$ cat src/rtl/ppi_port_strobed.sv
// One 8-bit data port of an 8255-style PPI: mode 0 latched output / direct input,
// mode 1 strobed handshake (IBF / OBF_N / INTR). Define OVERRUN_DET_EN to add the 'ovr' flag output.
module ppi_port_strobed #(
    parameter int unsigned      WIDTH   = 8,
    parameter logic [WIDTH-1:0] OUT_RST = '0
) (
    input  logic             CLK,
    input  logic             RESET_N,
    input  logic             sel,
    input  logic             RD_N,
    input  logic             WR_N,
    input  logic [WIDTH-1:0] d_in,
    output logic [WIDTH-1:0] d_out,
    input  logic             mode_wr,
    input  logic             mode1,
    input  logic             dir_in,
    input  logic             inte_wr,
    input  logic             inte_val,
    input  logic [WIDTH-1:0] pa_in,
    output logic [WIDTH-1:0] pa_out,
    output logic             pa_oe,
    input  logic             STB_N,
    input  logic             ACK_N,
    output logic             IBF,
    output logic             OBF_N,
    output logic             INTR
`ifdef OVERRUN_DET_EN
    ,
    output logic             ovr
`endif
);

    logic             mode1_q;
    logic             dir_in_q;
    logic             inte_q;
    logic             pending_q;
    logic             ibf_q;
    logic             obf_n_q;
    logic             intr_q;
    logic [WIDTH-1:0] out_latch;
    logic [WIDTH-1:0] in_latch;
    logic [WIDTH-1:0] rd_src;

    // Previous-cycle copies of the strobe pins; an edge is pin != history.
    logic rd_q, wr_q, stb_q, ack_q;

    logic rd_fall, rd_rise, wr_rise;
    logic stb_fall, stb_rise, ack_fall, ack_rise;
    logic mode1_in, mode1_out;

    assign rd_fall   = sel & rd_q & ~RD_N;
    assign rd_rise   = sel & ~rd_q & RD_N;
    assign wr_rise   = sel & ~wr_q & WR_N;
    assign stb_fall  = stb_q & ~STB_N;
    assign stb_rise  = ~stb_q & STB_N;
    assign ack_fall  = ack_q & ~ACK_N;
    assign ack_rise  = ~ack_q & ACK_N;
    assign mode1_in  = mode1_q & dir_in_q;
    assign mode1_out = mode1_q & ~dir_in_q;

    // NOTE: every always_comb output gets a default first so no latch is inferred.
    always_comb begin
        rd_src = out_latch;
        if (dir_in_q)
            rd_src = mode1_q ? in_latch : pa_in;
    end

    // NOTE: sequential state uses non-blocking assignments so all registers update together.
    always_ff @(posedge CLK or negedge RESET_N) begin
        if (!RESET_N) begin
            rd_q  <= 1'b1;
            wr_q  <= 1'b1;
            stb_q <= 1'b1;
            ack_q <= 1'b1;
        end else begin
            rd_q  <= RD_N;
            wr_q  <= WR_N;
            stb_q <= STB_N;
            ack_q <= ACK_N;
        end
    end

    always_ff @(posedge CLK or negedge RESET_N) begin
        if (!RESET_N)
            d_out <= '0;
        else if (sel && !RD_N)
            d_out <= rd_src;
        else
            d_out <= '0;
    end

    always_ff @(posedge CLK or negedge RESET_N) begin
        if (!RESET_N) begin
            mode1_q   <= 1'b0;
            dir_in_q  <= 1'b1;
            inte_q    <= 1'b0;
            pending_q <= 1'b0;
            ibf_q     <= 1'b0;
            obf_n_q   <= 1'b1;
            intr_q    <= 1'b0;
            out_latch <= OUT_RST;
            in_latch  <= '0;
        end else if (mode_wr) begin
            // A mode write dominates everything else seen this cycle.
            mode1_q   <= mode1;
            dir_in_q  <= dir_in;
            inte_q    <= 1'b0;
            pending_q <= 1'b0;
            ibf_q     <= 1'b0;
            obf_n_q   <= 1'b1;
            intr_q    <= 1'b0;
            out_latch <= OUT_RST;
        end else begin
            if (wr_rise)
                out_latch <= d_in;
            if (inte_wr)
                inte_q <= inte_val;
            intr_q <= inte_q & pending_q;

            if (mode1_in) begin
                // A new strobe beats a same-cycle read completion (and overruns a full buffer).
                if (stb_fall) begin
                    in_latch <= pa_in;
                    ibf_q    <= 1'b1;
                end else if (rd_rise) begin
                    ibf_q <= 1'b0;
                end
                if (stb_rise)
                    pending_q <= 1'b1;
                else if (rd_fall)
                    pending_q <= 1'b0;
            end

            if (mode1_out) begin
                // Fresh CPU data beats a same-cycle acknowledge.
                if (wr_rise)
                    obf_n_q <= 1'b0;
                else if (ack_fall)
                    obf_n_q <= 1'b1;
                if (wr_rise)
                    pending_q <= 1'b0;
                else if (ack_rise && obf_n_q)
                    pending_q <= 1'b1;
            end
        end
    end

`ifdef OVERRUN_DET_EN
    always_ff @(posedge CLK or negedge RESET_N) begin
        if (!RESET_N)
            ovr <= 1'b0;
        else if (mode_wr)
            ovr <= 1'b0;
        else if (mode1_in && stb_fall && ibf_q)
            ovr <= 1'b1;
        else if (rd_rise)
            ovr <= 1'b0;
    end
`endif

    assign pa_out = out_latch;
    assign pa_oe  = ~dir_in_q;
    assign IBF    = ibf_q;
    assign OBF_N  = obf_n_q;
    assign INTR   = intr_q;

endmodule

$ cat config.mk
export PLATFORM = asap7
export DESIGN_NAME = ppi_port_strobed
export DESIGN_NICKNAME = d
export VERILOG_FILES = /design/src/rtl/ppi_port_strobed.sv
export SDC_FILE = /design/constraint.sdc
export NUM_CORES = 1
export LEC_CHECK = 0
export ABC_CLOCK_PERIOD_IN_PS = 335
export BUFFER_PORTS_ARGS = -buffer_cell BUFx2_ASAP7_75t_R
export CAP_MARGIN = 20
export CORE_ASPECT_RATIO = 1.4
export CORE_MARGIN = 3
export CORE_UTILIZATION = 43
export CORNER = BC
export DETAILED_ROUTE_END_ITERATION = 12
export PLACE_DENSITY = 0.77
export SYNTH_ARGS = -nofsm -noshare
export SYNTH_HDL_FRONTEND = slang
export SYNTH_SLANG_ARGS = --single-unit
$ cat constraint.sdc
# times in ps, capacitances in fF
create_clock -name CLK -period 335 [get_ports CLK]
set_input_delay 0 -clock CLK [delete_from_list [all_inputs] [get_ports CLK]]
set_output_delay 0 -clock CLK [all_outputs]
set_load 2 [all_outputs]
# Word-level counts from Yosys, hierarchy flattened
# Cells that the tools add are included.
# W data, S select, Z words.
[totals]
word_cells = 71
input_bits = 28
regBits = 35
[classes]
mux = 23
n_bitwise = 22
n_reduce_logical = 12
[ops]
columns = ["op", "n"]
rows = [
  ["$mux W8", 5],
  ["$mux W1", 18],
  ["$and A1 B1 Y1", 13],
  ["$not A1 Y1", 9],
  ["$reduce_bool A2 Y1", 4],
  ["$reduce_bool A3 Y1", 2],
  ["$reduce_and A2 Y1", 2],
  ["$reduce_and A3 Y1", 1],
  ["$logic_and A1 B1 Y1", 2],
  ["$logic_not A1 Y1", 1],
]

# Depth between registers and ports, before layout
# Gate-level depths: netlist of run 1.
[logic_depth]
depth_word = 9
depth_mapped = 6
mapped_depth_nobuf = 3

# Worst setup path after synthesis of run 1
# Ideal clock, no wire load.
[synth_timing]
path_kind = "register to register"
from = "register dir_in_q"
to = "register in_latch[6]"
arrival_time_ps = 144.5
required_time_ps = 320.4
period_less_slack_ps = 159.1
path_buffers = 2
stages_incl_launch_ff = 6
path_slack_ps = 175.9
path_cell_list = "DFFASRHQNx1 OR5x1 BUFx6f BUFx12f NAND2x2 OA21x2"
[synth_between]
elab_chain_len = 2
[synth_rtl]
columns = ["item", "line", "source"]
rows = [
  ["start, declared", "34", "logic dir_in_q;"],
  ["start signal, assigned", "106", "dir_in_q <= dir_in;"],
  ["$and A1 B1 Y1", "58", "assign mode1_in = mode1_q & dir_in_q;"],
  ["$reduce_and A3 Y1 (no line)", "-", ""],
  ["end signal, assigned", "123", "in_latch <= pa_in;"],
  ["end, declared", "41", "logic [WIDTH-1:0] in_latch;"],
]
# No other way between the ends.
# A chain may end at the register's enable or synchronous reset.

# Worst setup path in the final report of run 1
[layout_timing]
from = "register dir_in_q"
to = "register in_latch[3]"
# Same word-level chain as after synthesis.

==> results_dict.tcl, run 1 <==
set metrics [dict create \
    status "completed" \
    insertedDiodeCount 0 \
    routed_via_density 5.13 \
    nets 347 \
    synth_top_cell_area_share 0.552 \
    synth_area_per_cell_um2 0.157 \
    ir_drop_v 0.00215 \
    grt_pass1_vias 1956 \
    core_area_um2 52.4 \
    setup_tns_ps 0 \
    start_util 0.459 \
    drive_gt1_frac 0.553 \
    clkTransAtPathRegs_ps 23 \
    drv_slew 0 \
    critical_path_class "reg -> reg" \
    pre_cts_slack_ps 123 \
    yosysSeqAreaShare 0.552 \
    drt_first_pass_iters 4 \
    syn_inst 153 \
    vias 1959 \
    skew_ps 2.88 \
    cap_viol_max_count 0 \
    overflow 0 \
    synthArstFlopShare 1.00 \
    synthTopCellsByCount "DFFASRHQNx1, INVx1, AND2x2, NOR2x1" \
    worst_hold_path_type "in -> reg" \
    wl_m4_um 75 \
    arrival_ps 256 \
    h-tree-depth 2 \
    yosys.cell_count.top_type "DFFASRHQNx1" \
    antenna_left 0 \
    syn2layout_area_growth_pct 53.5 \
    drt_iter0_drc 25 \
    cts_tree "built" \
    tightest_slew_ps 115 \
    rows 31 \
    dp_cells 290 \
    grt_pass1_wl_um 939 \
    ys_warn_count 1 \
    wl_per_cell_um 1.58 \
    hold_ws_ps 1.83 \
    wl_m3_um 281 \
    final_area_um2 36.9 \
    synth_area_um2 24.1 \
    numCtsBuffers 5 \
    cts-root-buf "BUFx2" \
    synth_area_leaders "DFFASRHQNx1, INVx1, AND2x2, AO22x1, NOR2x1" \
    grtUsageTotal 0.0408 \
    ys_types 24 \
    leakagePower_nw 17.7 \
    path_max_fanout 17 \
    routed_wl_um 602 \
    hpwl_um 427 \
    max_freq_mhz 4330 \
    start_kind "flop" \
    drc 0 \
    placement.io_buffers 47 \
    setup_ws_ps 104 \
    maxSlewHeadroom 0.641 \
    setup_viol 0 \
    worst_ep_required_time_ps 360 \
    die_w_um 12.3 \
    synth_ff_type "DFFASRHQNx1" \
    cts_setup_buffers 0 \
    dieArea_um2 183 \
    numClockSinks 35 \
    ys_ff_latch 35 \
    hold_viol 0 \
    final_cells 382 \
    synth_largest_area_cell "DFFASRHQNx1" \
    wl_m2_um 182 \
    grt_setup_unrepaired "false" \
    fin_crit_ps 231 \
    fp.dieH_um 14.8 \
    p_per_area_mw_per_mm2 9490 \
    ioPinCount 48 \
    clockBufferDepth 2 \
    clk_latency_ps 37 \
    min_period_over_period 0.690 \
    gp_congestion 0.484 \
    post_dp_cell_area_um2 30.0 \
    top_layer "M5" \
    end_kind "flop" \
    grt_start_max_net_pins 30 \
    num-fill-cells 274 \
]
==> through the flow <==
| stage | util | total power (W) |
|---|---|---|
| 5_1_grt | 0.704 | 0.000362 |
| 2_1_floorplan | - | 0.000204 |
| 6_report | 0.704 | 0.000351 |
| 4_1_cts | 0.704 | 0.000350 |
| 3_5_place_dp | 0.573 | 0.000224 |
| 3_3_place_gp | 0.573 | 0.000223 |
==> registers in the layout (all words and copies together) (netlist names) <==
register   count
INTR           1
inte_q         1
in_latch       8
ack_q          1
dir_in_q       1
d_out          8
OBF_N          1
wr_q           1
rd_q           1
pending_q      1
IBF            1
stb_q          1
pa_out         8
mode1_q        1
==> final timing paths <==
check                         start     endpoint  slack [ps]  cells after the start
max                        dir_in_q  in_latch[3]         104                      4
min                             sel          IBF           2                      4
max reg2reg                dir_in_q  in_latch[3]         104                      4
min reg2reg                  inte_q         INTR          47                      2
max in group asynchronous   RESET_N       inte_q         291                      5
min in group asynchronous   RESET_N        stb_q           7                      5
==> where the power goes <==
part	leakage, nW	internal (W)	switching (W)	total (W)
clock	0.565	0.0000506	0.0000498	0.000100
sequential	3.89	0.000134	0.0000138	0.000148
combinational	13.3	0.0000605	0.0000419	0.000102
==> critical path, stage by stage (launching register included) <==
cell	delay (ps)
DFFASRHQNx1	76
OR5x1	84
NAND2x1	22
OA21x2	18
BUFx2	13
==> final cells by class <==
cell class,instances,area [um^2],area share
Sequential cell,35,13.3,0.359
Multi-Input combinational cell,84,8.76,0.237
Clock buffer,8,0.787,0.0213
Inverter,26,1.14,0.0308
Timing Repair Buffer,132,9.64,0.261
Tie cell,35,1.53,0.0415
Tap cell,62,1.81,0.0490
==> routing by layer <==
metal / GRT usage / vias to the layer above
M7: 0 / -
M6: 0 / 0
M5: 0.0272 / 0
M4: 0.0234 / 32
M3: 0.0778 / 113
M2: 0.0728 / 1017
M1: - / 797
==> logic make-up (layout without fill, tap and decap cells) <==
kind of cell / after synthesis / count (layout) / share of synthesized area
compound gates: 34 / 34 / 0.173
simple gates: 50 / 50 / 0.192
buf+inv: 33 / 166 / 0.0824
flops: 35 / 35 / 0.552
other cells: 1 / 35 / 0.00182
==> repair_timing <==
action                                 4_1_cts  5_1_grt
hold buffers                                84        0
endpoints found under the hold margin       62        0
gates resized for setup                      0        0
==> cell usage in the layout (no fill, tap or decap) <==
cell	instances
OR2x2	1
DFFASRHQNx1	35
OR4x2	1
AND2x2	12
NAND2x1	8
OA21x2	10
OA31x2	3
AO22x1	8
OR3x1	10
BUFx2	137
NAND2x2	1
NAND3x1	1
OA211x2	9
OAI21x1	1
OR5x1	1
AND4x1	1
BUFx8	2
NOR2x1	12
BUFx3	1
INVx1	26
AND5x1	1
TIEHIx1	35
AND3x1	1
AO21x1	3
Note: power is estimated with default switching activity, not from simulation.
==> run 2, diff against run 1 <==
- ABC_CLOCK_PERIOD_IN_PS: 335 -> 210
- PLACE_DENSITY: 0.77 -> 0.79
- clock period: 335 -> 210 ps (I/O delays scaled with it)
==> run 2 against run 1 <==
Effect of this change:
- first-iteration DRC count rose by 36%
- sequential share of layout area down 0.17 points
- wire length up 0.66%
- worst hold slack gained 0.92 ps
- clock skew up 0.39 ps
- fmax is 27% higher
- critical path depth grew 1
- highest routed layer unchanged
==> results_dict.tcl, run 2 (synthesis results as in run 1) <==
set metrics [dict create \
    gp_congestion 0.490 \
    cts-hold-fix-buffers 84 \
    vias 1992 \
    wl_per_cell_um 1.58 \
    path_max_fanout 17 \
    overflow 0 \
    dieArea_um2 183 \
    placement.io_buffers 47 \
    p_sw_frac 0.301 \
    arrival_ps 207 \
    m4_usage 0.0271 \
    grt_pass1_vias 1874 \
    pwr-share-comb 0.296 \
    rr_startpoint "dir_in_q" \
    final_cell_mix "BUFx2, DFFASRHQNx1, TIEHIx1" \
    critical_path_class "reg -> reg" \
    hold_viol 0 \
    setup_tns_ps 0 \
    tightest_slew_ps 97.7 \
    clockBufferDepth 2 \
    p_per_area_mw_per_mm2 15100 \
    final_cells 384 \
    dp_cells 292 \
    switchingPower_w 0.000169 \
    ir_drop_v 0.00474 \
    leakagePower_nw 17.9 \
    insertedDiodeCount 0 \
    grtUsagem3 0.0786 \
    drc 0 \
    min_period_over_period 0.864 \
    p_clk_frac 0.286 \
    p_int_w 0.000392 \
    setup_viol 0 \
    grt.busiest_layer "M3" \
    drt_first_pass_iters 2 \
    grt_setup_unrepaired "false" \
    maxSlewHeadroom 0.695 \
    core_area_um2 52.4 \
    start_util 0.459 \
    die_w_um 12.3 \
    end_kind "flop" \
    syn2layout_area_growth_pct 54.2 \
    numClockSinks 35 \
    nets 349 \
    grt_start_max_net_pins 30 \
    ctsResizeCount 0 \
    drt_iter0_drc 34 \
    status "completed" \
    post_dp_cell_area_um2 30.2 \
    routed_wl_um 606 \
    max_freq_mhz 5510 \
    pwr-share-seq 0.418 \
    skew_ps 3.27 \
    cp-startpoint "dir_in_q" \
    final_common_cell "BUFx2" \
    worst_hold_path_type "in -> reg" \
    grt_pass1_wl_um 944 \
    drv_slew 0 \
    cts_tree "built" \
    routed_via_density 5.19 \
    grtUsageTotal 0.0407 \
    grt_use_m2 0.0725 \
    final_area_um2 37.1 \
    hpwl_um 431 \
    num-fill-cells 272 \
    fp.dieH_um 14.8 \
    numCtsBuffers 5 \
    start_kind "flop" \
    worst_ep_required_time_ps 235 \
    ioPinCount 48 \
    power.total_w 0.000560 \
    antenna_left 0 \
    hp-start "mode_wr" \
    rows 31 \
    clkTransAtPathRegs_ps 23 \
    cts-root-buf "BUFx2" \
    drive_gt1_frac 0.556 \
    h-tree-depth 2 \
    fin_crit_ps 182 \
    cap_viol_max_count 0 \
    pre_cts_slack_ps 48.9 \
    clk_latency_ps 37 \
    cts_setup_buffers 0 \
    setup_ws_ps 28.5 \
]
run 2: final cells by class:
cell class / instances / area, um^2 / area share
multi-input cells: 84 / 8.76 / 0.236
inverters: 26 / 1.14 / 0.0306
well taps: 62 / 1.81 / 0.0487
clock buffers: 8 / 0.787 / 0.0212
tie cells: 35 / 1.53 / 0.0413
repair buffers: 134 / 9.81 / 0.264
flip-flops and latches: 35 / 13.3 / 0.358
run 2: path summary, 6_finish.rpt:
path,cells after the start,end,slack (ps)
worst max-delay path,5,in_latch[2],28
worst min-delay path,4,IBF,3
worst max register to register,5,in_latch[2],28
worst min register to register,2,INTR,48
max in group asynchronous,5,d_out[6],164
min in group asynchronous,5,ack_q,7
run 2: metal layers:
| metal | wire [um] | share of wire |
|---|---|---|
| M2 | 188 | 0.31 |
| M3 | 287 | 0.47 |
| M4 | 82 | 0.14 |
| M5 | 48 | 0.079 |
| M6 | 0 | 0 |
| M7 | 0 | 0 |
run 2: worst max-delay path: stages (launching register included):
cell         delay [ps]
DFFASRHQNx1          61
OR5x1                34
BUFx3                27
NAND2x1              13
OA21x2               17
BUFx2                12
run 2: per-stage QoR:
stage          hold slack (ps)  utilization
2_1_floorplan            -25.8            -
3_3_place_gp              3.24        0.576
3_5_place_dp              3.67        0.576
4_1_cts                  0.896        0.708
5_1_grt                   1.77        0.708
6_report                  2.76        0.708
run 2: power groups by stage:
| stage | Clock (W) | Sequential (W) | Combinational [W] |
|---|---|---|---|
| after floorplan | 0 | 0.000238 | 0.0000883 |
| after global placement | 0 | 0.000239 | 0.000116 |
| after detailed placement | 0 | 0.000240 | 0.000118 |
| after CTS | 0.000162 | 0.000234 | 0.000164 |
| after global routing | 0.000168 | 0.000235 | 0.000174 |
| final | 0.000160 | 0.000234 | 0.000166 |
